File: config.mk
export PLATFORM = ihp-sg13g2
export DESIGN_NAME = palette_decoder_flat
export DESIGN_NICKNAME = d
export VERILOG_FILES = /design/src/rtl/palette_decoder_if.sv /design/src/rtl/palette_decoder.sv /design/src/flat_wrapper.sv
export SDC_FILE = /design/constraint.sdc
export NUM_CORES = 1
export LEC_CHECK = 0
export ABC_AREA = 1
export ABC_CLOCK_PERIOD_IN_PS = 1900
export BUFFER_PORTS_ARGS = -buffer_cell sg13g2_buf_1
export CORE_ASPECT_RATIO = 0.9
export CORE_UTILIZATION = 45
export DETAILED_ROUTE_END_ITERATION = 16
export PLACE_DENSITY = 0.67
export SYNTH_ARGS = -nofsm -noshare
export SYNTH_HDL_FRONTEND = slang
export SYNTH_SLANG_ARGS = --single-unit
export TNS_END_PERCENT = 30
File: constraint.sdc
create_clock -name clk -period 1.9 [get_ports clk]
set_input_delay 0.19 -clock clk [delete_from_list [all_inputs] [get_ports clk]]
set_output_delay 0.19 -clock clk [all_outputs]
set_load 0.03 [all_outputs]
File: src/rtl/palette_decoder_if.sv
// Stream bundle for palette_decoder: packed-index words in,
// 24-bit {r,g,b} pixels out, plus the busy status flag.
interface palette_decoder_if #(
  parameter int PIX_PER_WORD = 8
);
  logic                      s_valid;
  logic                      s_ready;
  logic [4*PIX_PER_WORD-1:0] s_data;
  logic                      s_last;
  logic                      m_valid;
  logic                      m_ready;
  logic [23:0]               m_rgb;
  logic                      m_transparent;
  logic                      m_last;
  logic                      busy;

  modport slave (
    input  s_valid, s_data, s_last, m_ready,
    output s_ready, m_valid, m_rgb, m_transparent, m_last, busy
  );

  modport master (
    output s_valid, s_data, s_last, m_ready,
    input  s_ready, m_valid, m_rgb, m_transparent, m_last, busy
  );
endinterface

File: src/rtl/palette_decoder.sv
// Unpacks 4-bit palette indices into {r,g,b} pixels, one per clock.
// Define PALETTE_WRITE_EN for a writable palette with pal_* ports.
module palette_decoder #(
  parameter int PIX_PER_WORD = 8
) (
  input  logic               clk,
  input  logic               reset,
`ifdef PALETTE_WRITE_EN
  input  logic               pal_we,
  input  logic [3:0]         pal_addr,
  input  logic [23:0]        pal_data,
`endif
  palette_decoder_if.slave   bus
);

  localparam int W     = 4 * PIX_PER_WORD;
  localparam int CNT_W = $clog2(PIX_PER_WORD);
  localparam logic [CNT_W-1:0] CNT_MAX = CNT_W'(PIX_PER_WORD - 1);
  localparam logic [23:0] KEY = 24'hFF00FF;

  typedef struct packed {
    logic [7:0] r;
    logic [7:0] g;
    logic [7:0] b;
  } rgb_t;

  function automatic rgb_t default_color(input logic [3:0] i);
    case (i)
      4'd0:    return 24'hFF00FF;
      4'd1:    return 24'h87CEEB;
      4'd2:    return 24'h5DADE2;
      4'd3:    return 24'h7FC83F;
      4'd4:    return 24'h55A02F;
      4'd5:    return 24'h6B4A2F;
      4'd6:    return 24'h8B653F;
      4'd7:    return 24'hA07A50;
      4'd8:    return 24'h707070;
      4'd9:    return 24'h202020;
      4'd10:   return 24'h505050;
      4'd11:   return 24'hC0C0C0;
      4'd12:   return 24'hFF0000;
      4'd13:   return 24'h1E90FF;
      4'd14:   return 24'hFFCC00;
      default: return 24'hFFFFFF;
    endcase
  endfunction

  logic [W-1:0]     buf_data_q, buf_data_d;
  logic             buf_last_q, buf_last_d;
  logic             buf_valid_q, buf_valid_d;
  logic [CNT_W-1:0] pix_cnt_q, pix_cnt_d;
  logic             m_valid_q, m_valid_d;
  rgb_t             m_rgb_q, m_rgb_d;
  logic             m_trans_q, m_trans_d;
  logic             m_last_q, m_last_d;

  logic             last_pix;
  logic             advance;
  logic             s_ready;
  logic [W-1:0]     shifted;
  logic [3:0]       idx;
  rgb_t             color;

`ifdef PALETTE_WRITE_EN
  rgb_t pal_q [16];
  rgb_t pal_d [16];

  // Palette write port; reset reloads defaults and overrides writes
  always_comb begin
    for (int i = 0; i < 16; i++) pal_d[i] = pal_q[i];
    if (pal_we) pal_d[pal_addr] = pal_data;
  end

  // Palette register file
  always_ff @(posedge clk) begin
    if (reset) begin
      for (int i = 0; i < 16; i++) pal_q[i] <= default_color(4'(i));
    end else begin
      for (int i = 0; i < 16; i++) pal_q[i] <= pal_d[i];
    end
  end
`endif

  // Current index selection and colour lookup
  always_comb begin
    shifted = buf_data_q >> {pix_cnt_q, 2'b00};
    idx     = shifted[3:0];
`ifdef PALETTE_WRITE_EN
    color   = pal_q[idx];
`else
    color   = default_color(idx);
`endif
  end

  assign last_pix = (pix_cnt_q == CNT_MAX);
  assign advance  = buf_valid_q && (!m_valid_q || bus.m_ready);
  assign s_ready  = !reset && (!buf_valid_q || (advance && last_pix));

  // Next state: word buffer, pixel counter and output stage
  always_comb begin
    buf_data_d  = buf_data_q;
    buf_last_d  = buf_last_q;
    buf_valid_d = buf_valid_q;
    pix_cnt_d   = pix_cnt_q;
    m_valid_d   = m_valid_q;
    m_rgb_d     = m_rgb_q;
    m_trans_d   = m_trans_q;
    m_last_d    = m_last_q;
    if (advance) begin
      m_valid_d = 1'b1;
      m_rgb_d   = color;
      m_trans_d = (color == KEY);
      m_last_d  = buf_last_q && last_pix;
      if (last_pix) begin
        pix_cnt_d   = '0;
        buf_valid_d = 1'b0;
      end else begin
        pix_cnt_d = pix_cnt_q + CNT_W'(1);
      end
    end else if (m_valid_q && bus.m_ready) begin
      m_valid_d = 1'b0;
    end
    if (bus.s_valid && s_ready) begin
      buf_data_d  = bus.s_data;
      buf_last_d  = bus.s_last;
      buf_valid_d = 1'b1;
    end
  end

  // Pipeline registers
  always_ff @(posedge clk) begin
    if (reset) begin
      buf_data_q  <= '0;
      buf_last_q  <= 1'b0;
      buf_valid_q <= 1'b0;
      pix_cnt_q   <= '0;
      m_valid_q   <= 1'b0;
      m_rgb_q     <= '0;
      m_trans_q   <= 1'b0;
      m_last_q    <= 1'b0;
    end else begin
      buf_data_q  <= buf_data_d;
      buf_last_q  <= buf_last_d;
      buf_valid_q <= buf_valid_d;
      pix_cnt_q   <= pix_cnt_d;
      m_valid_q   <= m_valid_d;
      m_rgb_q     <= m_rgb_d;
      m_trans_q   <= m_trans_d;
      m_last_q    <= m_last_d;
    end
  end

  assign bus.s_ready       = s_ready;
  assign bus.m_valid       = m_valid_q;
  assign bus.m_rgb         = m_rgb_q;
  assign bus.m_transparent = m_trans_q;
  assign bus.m_last        = m_last_q;
  assign bus.busy          = buf_valid_q || m_valid_q;

endmodule
File: src/flat_wrapper.sv
// flat-port wrapper written by rule: the top's interface ports become plain ports
module palette_decoder_flat 
#(
  parameter int PIX_PER_WORD = 8
)
  (clk, reset, bus_s_valid, bus_s_data, bus_s_last, bus_m_ready, bus_s_ready, bus_m_valid, bus_m_rgb, bus_m_transparent, bus_m_last, bus_busy);
  palette_decoder_if #(.PIX_PER_WORD(PIX_PER_WORD)) bus_i ();
  input  logic clk;
  input  logic reset;
  input wire logic [$bits(bus_i.s_valid)-1:0] bus_s_valid;
  input wire logic [$bits(bus_i.s_data)-1:0] bus_s_data;
  input wire logic [$bits(bus_i.s_last)-1:0] bus_s_last;
  input wire logic [$bits(bus_i.m_ready)-1:0] bus_m_ready;
  output wire logic [$bits(bus_i.s_ready)-1:0] bus_s_ready;
  output wire logic [$bits(bus_i.m_valid)-1:0] bus_m_valid;
  output wire logic [$bits(bus_i.m_rgb)-1:0] bus_m_rgb;
  output wire logic [$bits(bus_i.m_transparent)-1:0] bus_m_transparent;
  output wire logic [$bits(bus_i.m_last)-1:0] bus_m_last;
  output wire logic [$bits(bus_i.busy)-1:0] bus_busy;
  assign bus_i.s_valid = bus_s_valid;
  assign bus_i.s_data = bus_s_data;
  assign bus_i.s_last = bus_s_last;
  assign bus_i.m_ready = bus_m_ready;
  assign bus_s_ready = bus_i.s_ready;
  assign bus_m_valid = bus_i.m_valid;
  assign bus_m_rgb = bus_i.m_rgb;
  assign bus_m_transparent = bus_i.m_transparent;
  assign bus_m_last = bus_i.m_last;
  assign bus_busy = bus_i.busy;
  palette_decoder #(.PIX_PER_WORD(PIX_PER_WORD)) u_core (.clk(clk), .reset(reset), .bus(bus_i));
endmodule
# ---- After elaboration in Yosys (flattened, before gate mapping)
# Memories as Yosys holds them, arrays and structs flattened.
# Index checks and enable logic that the tools add are counted.
dict set report classes {
  n_addsub 1
  eq_ne 2
  n_shift 1
  n_mux 6
  n_reduce_logical 16
}
# operator count
set op_table {}
lappend op_table {{$shr 32x5->4} 1}
lappend op_table {{$eq 24x24->1 const B} 1}
lappend op_table {{$logic_and 1x1->1} 6}
lappend op_table {{$reduce_bool 2->1} 3}
lappend op_table {{$mux 1} 5}
lappend op_table {{$add 3x1->3 const B} 1}
lappend op_table {{$eq 3x3->1 const B} 1}
lappend op_table {{$logic_not 1->1} 3}
lappend op_table {{$logic_or 1x1->1} 3}
lappend op_table {{$mux 3} 1}
lappend op_table {{$reduce_and 2->1} 1}
dict set report word_totals {
  register_bits 64
  rom_bits 384
  in_bits 37
  wordCells 37
  memories 1
}
# name depth word_bits read_ports rd_clocked_by_memory_dff wr line_no
set memory_table {}
lappend memory_table {{(no name shown)} 16 24 1 0 0 palette_decoder.sv:28} ;# case (i)

# ---- Logic depth before layout (Yosys ltp)
# Gate-level depths: netlist (run 1).
dict set report depth {
  word_depth 9
  depth_mapped 14
}

# ---- Worst setup path before layout (run 1)
# No wires, ideal clock.
dict set report synth_path {
  path_type {register -> register}
  start {reg u_core.m_valid_q (netlist: u_core.bus.m_valid)}
  end {reg u_core.buf_data_q[11]}
  arrival_time_ps 1206
  path_slack_ps 568
  stages_incl_launch_ff 12
  period_less_slack_ps 1332
  cell_sequence {dfrbpq_1 > nand2b_1 > nand2_2 > nor3_2 > nand2_1 > inv_1 > nor2_1 > nor2_2 > nand2_2 > buf_4 > buf_8 > o21ai_1}
}
dict set report synth_via {
  elab_chain_cells 7
}
# element line_no
set synth_lines {}
lappend synth_lines {{start: declaration} palette_decoder.sv:52} ;# logic m_valid_q, m_valid_d;
lappend synth_lines {{start signal: assignment} palette_decoder.sv:146} ;# m_valid_q <= m_valid_d;
lappend synth_lines {{$logic_not 1->1} palette_decoder.sv:96} ;# assign advance = buf_valid_q && (!m_valid_q || bus.m_ready);
lappend synth_lines {{$logic_or 1x1->1} palette_decoder.sv:96}
lappend synth_lines {{$logic_and 1x1->1} palette_decoder.sv:96}
lappend synth_lines {{$logic_and 1x1->1} palette_decoder.sv:97} ;# assign s_ready = !reset && (!buf_valid_q || (advance && last_pix));
lappend synth_lines {{$logic_or 1x1->1} palette_decoder.sv:97}
lappend synth_lines {{$logic_and 1x1->1} palette_decoder.sv:97}
lappend synth_lines {{named net bus_s_ready} flat_wrapper.sv:14} ;# output wire logic [$bits(bus_i.s_ready)-1:0] bus_s_ready;
lappend synth_lines {{$logic_and 1x1->1} palette_decoder.sv:123} ;# if (bus.s_valid && s_ready) begin
lappend synth_lines {{end signal: assignment} palette_decoder.sv:142} ;# buf_data_q <= buf_data_d;
lappend synth_lines {{end: declaration} palette_decoder.sv:48} ;# logic [W-1:0] buf_data_q, buf_data_d;
# The timed path passes the listed nets, and every way through them passes these cells.
# A chain may end at the register's enable or synchronous reset.

# ---- Worst setup path in the final report (run 1)
dict set report layout_path {
  start {reg u_core.pix_cnt_q[0]}
  end {out bus_s_ready}
}
dict set report layout_via {
  elab_chain_cells 4
}
# element line_no
set layout_lines {}
lappend layout_lines {{start: declaration} palette_decoder.sv:51} ;# logic [CNT_W-1:0] pix_cnt_q, pix_cnt_d;
lappend layout_lines {{start signal: assignment} palette_decoder.sv:145} ;# pix_cnt_q <= pix_cnt_d;
lappend layout_lines {{$eq 3x3->1} palette_decoder.sv:95} ;# assign last_pix = (pix_cnt_q == CNT_MAX);
lappend layout_lines {{$logic_and 1x1->1} palette_decoder.sv:97}
lappend layout_lines {{$logic_or 1x1->1} palette_decoder.sv:97}
lappend layout_lines {{$logic_and 1x1->1} palette_decoder.sv:97}
lappend layout_lines {{end: declaration} flat_wrapper.sv:14}
# Every way passes these cells.

==> run_results.csv, run 1 <==
group,metric,value,unit
status,status,"finished, violations left",
status,violations,"max-fanout violations",
power_and_ir_drop,cellPowerDensity,448,nW/um^2
timing,worst_slew_pin_slew,0.194,ns
power_and_ir_drop,leakage,366,nW
floorplanning,taps,0,
global_routing,grt_util_metal2,16.8,%
yosys,synth-simple-area-share,25.6,%
floorplanning,rows,28,
cells_and_area,final_cells,592,
setup_path,crit_end,"bus_s_ready",
setup_path,ff2ff_setup_slack,0.32,ns
setup_path,crit_family,"buffers and inverters",
clocking,path_clk_slew,0.03,ns
yosys,synth-seq-area-share,50.3,%
yosys,yosys_warnings,1,
yosys,yosys-top-cells-area,"dfrbpq_1 (50%), nand2_1 (7.9%), o21ai_1 (7.8%)",
yosys,syn_area_per_cell,14.4,sq um
power_and_ir_drop,pwr-share-clk,29.8,%
cells_and_area,final_util,58.6,%
clocking,cts_resized,0,
cells_and_area,finalNetCount,630,
cells_and_area,diodes,0,
setup_path,worstSetupStartpointType,"flip-flop",
job,drv_cap,0,
cells_and_area,syn_to_final_growth,23.8,%
yosys,muxShareOfSynthArea,0,%
global_routing,antenna_found_initial,0,
timing,drv_fanout,1,
setup_path,critical_path_depth,8,
timing,setup_violations,0,
power_and_ir_drop,seqPwrFrac,57.4,%
timing,min_period,1.60,ns
yosys,ys_ff_latch,63,
yosys,synth-compound-area-share,14.6,%
global_routing,gr-usage-all-layers,7.57,%
placement,placed_cells,563,
timing,fin_tns_setup,0,ns
drt,via_per_inst,5.27,
timing,skew,0.0134,ns
yosys,synth_area,6140,sq um
power_and_ir_drop,p_int,2.70,mW
cells_and_area,drive_gt1_share,5.74,%
setup_path,crit_required,1.71,ns
global_routing,gr-total-overflow,0,
clocking,postCtsSetupBuffers,0,
timing,grt_setup_unrepaired,"no",
clocking,clock-sinks,63,
drt,drtPass1Iterations,4,
power_and_ir_drop,pwr-share-comb,12.9,%
floorplanning,die_x,158,um
drt,wl_per_cell,20.8,um
setup_path,r2r_start,"u_core.pix_cnt_q[0]$_SDFFE_PP0P_",
yosys,synth_top_cell_by_area,"dfrbpq_1",
setup_path,cp_cell_sequence,"inv_4 > buf_1 > nor3_2 > nand2_1 > inv_1 > nor2_1 > nor2_2 > buf_1",
floorplanning,io_pins,66,
clocking,worstSkewPairLatency,0.34,ns
setup_path,cp-startpoint,"u_core.pix_cnt_q[0]$_SDFFE_PP0P_",
drt,drcViolationCount,0,
timing,period_share,84.2,%
global_routing,grt_use_metal4,0.287,%
clocking,numCtsBuffers,17,
setup_path,r2r_cells,12,
setup_path,cp_num_buf_inv,4,
clocking,htreeDepth,4,
yosys,synth_xor_area_share,0,%
drt,drt_iter0_drc,149,
global_routing,gr-usage-metal3,13.4,%
global_routing,grt-busiest-layer,"Metal2",
setup_path,worstReg2RegEnd,"u_core.buf_data_q[10]$_SDFFE_PP0P_",
timing,relSlewSlack,92.2,%
setup_path,crit_fanout,6,
setup_path,path_class,"reg2out",
setup_path,critical_path.slowest_cell,"dfrbpq_1",
floorplanning,core-area,13000,sq um
drt,num_vias,3121,
timing,hold_viol_final,0,
yosys,yosysTopAreaCellShare,50.3,%
placement,io_buffer_count,65,
setup_path,arrival,1.41,ns
yosys,synth.distinct_cells,22,
placement,dp_hpwl,9780,um
drt,ant_nets,0,
yosys,yosysMostFrequentCell,"nand2_1",
clocking,root_buffer,"buf_4",
global_routing,grt_pass1_wl,19800,um
power_and_ir_drop,ir_drop,7.73,mV
setup_path,cp_common_cell,"buf_1",
setup_path,crit_path_end_kind,"primary output",
floorplanning,initial_core_util,47.4,%
power_and_ir_drop,switching_share,20.7,%
clocking,cts_tree,"done",
timing,fmax,0.625,GHz
worst_hold_path,hold_path.class,"in2reg",
yosys,synth_common_cells,"nand2_1 (67), dfrbpq_1 (63), o21ai_1 (53)",
yosys,synth_comb_area_leader,"simple AND/OR/NAND/NOR gates",
yosys,syn_inst,425,
floorplanning,die_h,146,um
global_routing,grt_max_degree,17,
setup_path,slowest_delay,0.25,ns
floorplanning,dieArea,23000,sq um
power_and_ir_drop,p_switching,0.706,mW
timing,drv_slew,0,
yosys,synth_ff_type,"dfrbpq_1",
drt,wl,12300,um
placement,place.gp.congestion,0.487,
global_routing,grt_pass1_vias,3283,
clocking,clockBufferDepth,2,
-- stage by stage --
| step | hold slack [ns] | area, sq um | setup WS (ns) | power (mW) |
|---|---|---|---|---|
| floorplan | 0.269 | 6590 | 0.568 | 2.27 |
| global placement | 0.287 | 7020 | 0.393 | 2.38 |
| detailed placement | 0.287 | 7020 | 0.380 | 2.39 |
| CTS | 0.0111 | 7420 | 0.310 | 3.40 |
| global route | 0.00300 | 7600 | 0.134 | 3.55 |
| finish | 0.0241 | 7600 | 0.299 | 3.40 |
-- worst min-delay path by stage --
| stage | startpoint | to | slack [ns] | cells after the start |
|---|---|---|---|---|
| after global routing | bus_s_data[20] | u_core.buf_data_q[20]$_SDFFE_PP0P_ | 0.003 | 3 |
| after global placement | u_core.buf_data_q[29]$_SDFFE_PP0P_ | u_core.buf_data_q[29]$_SDFFE_PP0P_ | 0.29 | 2 |
| final | bus_s_data[2] | u_core.buf_data_q[2]$_SDFFE_PP0P_ | 0.02 | 3 |
| after floorplan | u_core.buf_data_q[21]$_SDFFE_PP0P_ | u_core.buf_data_q[21]$_SDFFE_PP0P_ | 0.27 | 2 |
| after detailed placement | u_core.buf_data_q[5]$_SDFFE_PP0P_ | u_core.buf_data_q[5]$_SDFFE_PP0P_ | 0.29 | 2 |
| after CTS | bus_s_data[7] | u_core.buf_data_q[7]$_SDFFE_PP0P_ | 0.01 | 3 |
-- power groups by stage --
| stage | clock [mW] | combinational, mW | sequential (mW) |
|---|---|---|---|
| 6_report | 1.01 | 0.437 | 1.95 |
| 5_1_grt | 1.10 | 0.493 | 1.96 |
| 4_1_cts | 1.03 | 0.420 | 1.95 |
| 3_5_place_dp | 0 | 0.417 | 1.97 |
| 3_3_place_gp | 0 | 0.414 | 1.97 |
| 2_1_floorplan | 0 | 0.272 | 2.00 |
-- per-layer routing --
metal	part of all wire (%)	routed length [um]	up-vias
Metal1	-	-	1703
Metal2	49	6020	1363
Metal4	2.0	243	0
Metal3	49	6070	55
Metal5	0	0	-
-- placed cells by master, fill, tap and decap left out --
master,Yosys,routed
nand2b_1,9,9
buf_8,6,16
nor2b_1,9,9
a21oi_1,42,42
dlygate4sd3_1,0,11
nor3_2,3,3
inv_2,1,1
nand3_1,47,47
nand2_2,5,5
tiehi,1,63
dfrbpq_1,63,63
inv_4,2,2
nand2_1,67,67
a22oi_1,2,2
o21ai_1,53,53
nor3_1,7,7
nor2_2,6,6
buf_1,13,100
inv_1,47,48
a21o_1,1,1
nor2_1,36,36
buf_4,2,1
-- logic make-up after synthesis --
logic type | count (synthesis)
buf+inv | 74
compound gates | 98
flops | 63
other cells | 1
simple gates | 189
-- sequential cells by signal (all words and copies together), names as in the netlist --
register,count
u_core.buf_data_q,32
u_core.bus.m_rgb,23
u_core.bus.m_last,1
u_core.bus.m_transparent,1
u_core.buf_last_q,1
u_core.pix_cnt_q,3
u_core.bus.m_valid,1
u_core.buf_valid_q,1
-- tightest hold or removal path: stages --
cell	delay (ns)
buf_1	0.05
inv_1	0.03
o21ai_1	0.05
-- area by class of cell --
class / instances / area [sq um]
Fill cell: 745 / 5360
Sequential cell: 63 / 3090
Multi-Input combinational cell: 287 / 2470
Timing Repair Buffer: 111 / 905
Tie cell: 63 / 457
Clock buffer: 17 / 392
Inverter: 50 / 285
Clock inverter: 1 / 5.44
-- what timing repair did --
item	4_1_cts	5_1_grt
endpoints found under the hold margin	0	11
setup endpoints to repair	0	0
hold buffers	0	11
(Power assumes the default switching activity.)
==> run 2, diff against run 1 <==
ABC_CLOCK_PERIOD_IN_PS = 1610   (was 1900)
clock period = 1.61 ns   (was 1.9 ns; I/O delays follow)
==> run 2 against run 1 <==
The flow still finishes with violations (max-fanout violations). Final cell count is 3.0% higher. Worst hold slack worse by 0.0084 ns. Register-to-register slack got worse by 0.19 ns. Routed wire length increased by 1.4%. Sequential cell count unchanged. Critical path type is now reg2reg. Combinational power increased by 24%. Clock-buffer cell count did not move.
==> run_results.csv, run 2 (same netlist as run 1, synthesis figures left out) <==
group,metric,value,unit
drt,via_per_inst,5.22,
cells_and_area,regMostFlops,"u_core.buf_data_q",
cells_and_area,finalNetCount,648,
clocking,root_buffer,"buf_4",
drt,drtPass1Iterations,4,
timing,hold_viol_final,0,
drt,drcViolationCount,0,
clocking,cts_tree,"done",
clocking,worstSkewPairLatency,0.33,ns
global_routing,grt_use_metal4,0.0382,%
timing,drv_slew,0,
timing,relSlewSlack,92.2,%
placement,placed_cells,567,
global_routing,grt_max_degree,17,
setup_path,crit_path_end_kind,"flip-flop",
floorplanning,dieArea,23000,sq um
drt,drt_iter0_drc,190,
timing,setup_violations,0,
timing,fmax,0.674,GHz
status,status,"finished, violations left",
setup_path,r2r_cells,11,
floorplanning,rows,28,
setup_path,arrival,1.69,ns
timing,skew,0.00324,ns
floorplanning,initial_core_util,47.4,%
setup_path,cp-startpoint,"u_core.pix_cnt_q[1]$_SDFFE_PP0P_",
cells_and_area,mostFrequentLayoutCell,"buf_1",
global_routing,gr-total-overflow,0,
cells_and_area,drive_gt1_share,7.21,%
drt,wl_metal2,6300,um
timing,min_period,1.48,ns
power_and_ir_drop,cellPowerDensity,511,nW/um^2
floorplanning,io_pins,66,
clocking,htreeDepth,4,
clocking,clock-sinks,63,
cells_and_area,final_cells,610,
setup_path,path_class,"reg2reg",
cells_and_area,largest_register_ffs,32,
cells_and_area,final_cell_mix,"buf_1 (95), nand2_1 (67), tiehi (63)",
global_routing,antenna_found_initial,0,
cells_and_area,fillers,711,
global_routing,gr-usage-metal3,13.3,%
drt,wl_metal3,5880,um
clocking,path_clk_slew,0.03,ns
floorplanning,taps,0,
setup_path,crit_required,1.82,ns
global_routing,grt-busiest-layer,"Metal2",
placement,io_buffer_count,65,
power_and_ir_drop,ir_drop,8.62,mV
clocking,numCtsBuffers,17,
floorplanning,die_x,158,um
drt,num_vias,3184,
placement,place.gp.congestion,0.483,
cells_and_area,final_util,60.8,%
status,violations,"max-fanout violations",
worst_hold_path,hold_start,"bus_s_data[25]",
cells_and_area,multi_input_area,2470,sq um
worst_hold_path,hold_path.class,"in2reg",
worst_hold_path,hold-path-cell-count,3,
global_routing,grt_pass1_vias,3357,
cells_and_area,diodes,0,
drt,wl_metal4,333,um
cells_and_area,regArea,3090,sq um
drt,wl_per_cell,20.5,um
timing,drv_fanout,1,
setup_path,crit_fanout,7,
global_routing,grt_util_metal2,17.9,%
timing,period_share,92.2,%
placement,dp_hpwl,9800,um
cells_and_area,syn_to_final_growth,28.4,%
power_and_ir_drop,leakage,358,nW
floorplanning,core-area,13000,sq um
setup_path,r2r_start,"u_core.pix_cnt_q[1]$_SDFFE_PP0P_",
timing,worst_slew_pin_slew,0.194,ns
drt,wl,12500,um
setup_path,worstSetupStartpointType,"flip-flop",
global_routing,gr-usage-all-layers,7.71,%
drt,ant_nets,0,
job,drv_cap,0,
floorplanning,die_h,146,um
clocking,postCtsSetupBuffers,0,
global_routing,grt_pass1_wl,20400,um
clocking,clockBufferDepth,2,
[run 2: cell types whose count changed in the layout (fill, tap and decap cells not counted), sizes merged]
cell and change:
buf +4, dlygate4sd3 +14
[run 2: layout make-up]
cell class                 count  share of cell area (%)
sequential                    63                    39.2
tie                           63                    5.80
clock buffer                  17                    4.97
inverter                      50                    3.62
timing repair buffer         129                    15.0
multi-input combinational    287                    31.3
clock inverter                 1                  0.0691
[run 2: final timing paths]
path                                                           end  slack (ns)
worst max-delay path             u_core.bus.m_rgb[15]$_SDFFE_PP0P_        0.13
worst min-delay path            u_core.buf_data_q[25]$_SDFFE_PP0P_        0.02
worst max register to register   u_core.bus.m_rgb[15]$_SDFFE_PP0P_        0.13
worst min register to register   u_core.buf_data_q[5]$_SDFFE_PP0P_        0.30
[run 2: repair_timing]
item                                    in CTS  in global routing
hold buffers                                24                  1
endpoints found under the setup margin       0                 14
resized for setup                            0                  4
endpoints found under the hold margin       24                  1
[run 2: worst max-delay path, cell delays in order, from the launching register on]
cell      delay [ns]
dfrbpq_1        0.25
inv_4           0.07
nor2_1          0.17
nand2_1         0.09
nand3_1         0.06
nor2_1          0.05
nor2_2          0.15
buf_2           0.16
nand2_1         0.08
nor2_1          0.13
nor2_1          0.07
a21oi_1         0.08
[run 2: report_power, final]
part | switching [mW] | internal, mW | total (mW)
Combinational | 0.347 | 0.193 | 0.541
Clock | 0.430 | 0.749 | 1.18
Sequential | 0.0427 | 2.26 | 2.31
[run 2: metrics by stage]
stage | power (mW) | setup WS (ns) | instance area [sq um] | TNS (ns) | hold WS, ns
after floorplan | 2.68 | 0.278 | 6590 | 0 | 0.269
after global placement | 2.81 | 0.0995 | 7070 | 0 | 0.287
after detailed placement | 2.82 | 0.0890 | 7070 | 0 | 0.289
after CTS | 4.04 | 0.0670 | 7850 | 0 | 0.00165
after global routing | 4.18 | -0.00127 | 7880 | -0.00151 | 0.0167
final | 4.03 | 0.125 | 7880 | 0 | 0.0157
[run 2: layer usage]
layer   vias up  part of all wire (%)
Metal3       60                    47
Metal1     1740                     -
Metal4        2                   2.7
Metal5        -                 0.040
Metal2     1382                    50
==> run 3, diff against run 2 <==
CORE_MARGIN = 25   (was unset)
HOLD_SLACK_MARGIN = 0.03   (was unset)
==> run 3 against run 2 <==
The run still ends with max-fanout violations unresolved. Worst hold slack better by 0.027 ns. Via count is 0.25% higher. Global-route usage fell by 1.1 points. Final cell count increased by 0.66%. Register-to-register slack better by 0.04 ns. Largest power group unchanged. Highest routed layer is now Metal4.
==> run_results.csv, run 3 (same netlist as run 1, synthesis figures left out) <==
group,metric,value,unit
cells_and_area,multi_input_area,2470,sq um
global_routing,grt_pass1_vias,3386,
floorplanning,rows,28,
placement,dp_hpwl,10300,um
worst_hold_path,hold_path_end,"u_core.buf_data_q[5]$_SDFFE_PP0P_",
clocking,cts_tree,"done",
cells_and_area,diodes,0,
global_routing,grt_max_degree,17,
cells_and_area,drive_gt1_share,7.49,%
power_and_ir_drop,pwr-share-clk,29.2,%
clocking,worstSkewPairLatency,0.33,ns
global_routing,antenna_found_initial,0,
setup_path,worstSetupStartpointType,"flip-flop",
timing,setup_violations,0,
cells_and_area,final_cell_mix,"buf_1 (93), nand2_1 (66), tiehi (63)",
timing,min_period,1.44,ns
drt,drt_iter0_drc,190,
timing,skew,0.00260,ns
timing,fin_tns_setup,0,ns
worst_hold_path,hold_start,"bus_s_data[5]",
clocking,postCtsSetupBuffers,0,
power_and_ir_drop,p_switching,0.815,mW
cells_and_area,final_util,61.7,%
cells_and_area,largest_register_ffs,32,
timing,relSlewSlack,92.3,%
power_and_ir_drop,p_int,3.21,mW
setup_path,r2r_cells,12,
setup_path,crit_fanout,8,
timing,drv_fanout,1,
setup_path,ff2ff_setup_slack,0.17,ns
floorplanning,dieArea,27800,sq um
drt,drtPass1Iterations,4,
drt,wl_per_cell,21.2,um
floorplanning,core-area,13000,sq um
timing,period_share,89.6,%
floorplanning,die_h,161,um
worst_hold_path,hold_path.class,"in2reg",
placement,io_buffer_count,65,
floorplanning,initial_core_util,47.4,%
clocking,path_clk_slew,0.03,ns
clocking,root_buffer,"buf_4",
cells_and_area,fillers,726,
power_and_ir_drop,finalPower,4.03,mW
setup_path,arrival,1.64,ns
global_routing,gr-total-overflow,0,
timing,hold_viol_final,0,
job,drv_cap,0,
worst_hold_path,hold-path-cell-count,3,
floorplanning,taps,0,
cells_and_area,regMostFlops,"u_core.buf_data_q",
clocking,htreeDepth,4,
global_routing,gr-usage-all-layers,6.61,%
cells_and_area,mostFrequentLayoutCell,"buf_1",
status,violations,"max-fanout violations",
drt,num_vias,3192,
clocking,clockBufferDepth,2,
drt,via_per_inst,5.20,
cells_and_area,regArea,3090,sq um
floorplanning,io_pins,66,
drt,drcViolationCount,0,
power_and_ir_drop,leakage,347,nW
global_routing,grt_pass1_wl,21000,um
power_and_ir_drop,cellPowerDensity,504,nW/um^2
setup_path,path_class,"reg2reg",
power_and_ir_drop,ir_drop,14.3,mV
timing,holdWs,0.0430,ns
setup_path,r2r_start,"u_core.pix_cnt_q[1]$_SDFFE_PP0P_",
timing,grt_setup_unrepaired,"no",
clocking,numCtsBuffers,17,
setup_path,crit_path_end_kind,"flip-flop",
power_and_ir_drop,seqPwrFrac,57.2,%
floorplanning,die_x,173,um
status,status,"finished, violations left",
power_and_ir_drop,switching_share,20.2,%
cells_and_area,finalNetCount,652,
timing,worst_slew_pin_slew,0.192,ns
placement,place.gp.congestion,0.517,
placement,placed_cells,566,
timing,fmax,0.693,GHz
drt,wl,13000,um
setup_path,worstReg2RegEnd,"u_core.bus.m_rgb[4]$_SDFFE_PP0P_",
cells_and_area,syn_to_final_growth,30.2,%
cells_and_area,final_cells,614,
clocking,clock-sinks,63,
drt,ant_nets,0,
setup_path,crit_required,1.81,ns
timing,drv_slew,0,
power_and_ir_drop,pwr-share-comb,13.7,%
[run 3: what timing repair did]
action,CTS,global route
endpoints found under the setup margin,0,10
gates resized for setup,0,4
hold buffers,30,0
hold endpoints to repair,30,0
[run 3: per-layer routing]
metal,GRT usage (%),vias up,wire [um]
Metal5,0,-,0
Metal4,0,0,352
Metal1,-,1749,-
Metal2,15.5,1373,6480
Metal3,11.4,70,6200
[run 3: how the worst max path moves through the flow]
| stage | endpoint | slack [ns] | from | cells past startpoint |
|---|---|---|---|---|
| 4_1_cts | u_core.bus.m_rgb[15]$_SDFFE_PP0P_ | 0.11 | u_core.pix_cnt_q[1]$_SDFFE_PP0P_ | 12 |
| 5_1_grt | u_core.buf_last_q$_SDFFE_PP0P_ | 0.009 | u_core.bus.m_valid$_SDFFE_PP0P_ | 13 |
| 6_report | u_core.bus.m_rgb[4]$_SDFFE_PP0P_ | 0.17 | u_core.pix_cnt_q[1]$_SDFFE_PP0P_ | 12 |
| 2_1_floorplan | u_core.buf_data_q[11]$_SDFFE_PP0P_ | 0.28 | u_core.bus.m_valid$_SDFFE_PP0P_ | 11 |
| 3_5_place_dp | u_core.buf_last_q$_SDFFE_PP0P_ | 0.11 | bus_m_ready | 14 |
| 3_3_place_gp | u_core.bus.m_rgb[15]$_SDFFE_PP0P_ | 0.15 | u_core.pix_cnt_q[1]$_SDFFE_PP0P_ | 12 |
[run 3: critical path, cell delays in order, from the launching register on]
cell and delay [ns]:
dfrbpq_2 0.22, buf_8 0.10, buf_1 0.13, nand3_1 0.14, nand3_1 0.07, nor2b_1 0.05
nor2_2 0.10, nand2_1 0.12, nand2_2 0.10, inv_1 0.07, nand2_1 0.05, nand2_1 0.07
a21oi_1 0.08
[run 3: stage by stage]
step | setup slack (ns) | cell area, sq um
floorplan | 0.278 | 6590
global placement | 0.153 | 7090
detailed placement | 0.114 | 7090
CTS | 0.109 | 7980
global route | 0.00944 | 7990
finish | 0.168 | 7990
[run 3: layout make-up]
cell class	instances	share of cell area, %
multi-input cells	287	30.9
flip-flops and latches	63	38.7
inverters	50	3.57
tie cells	63	5.72
repair buffers	133	16.2
clock inverters	1	0.0681
clock buffers	17	4.91
[run 3: power by group through the flow]
stage / clock network, mW / logic (mW) / registers, mW
floorplan: 0 / 0.321 / 2.36
global placement: 0 / 0.497 / 2.32
detailed placement: 0 / 0.498 / 2.33
CTS: 1.20 / 0.545 / 2.31
global route: 1.27 / 0.621 / 2.31
finish: 1.18 / 0.550 / 2.30
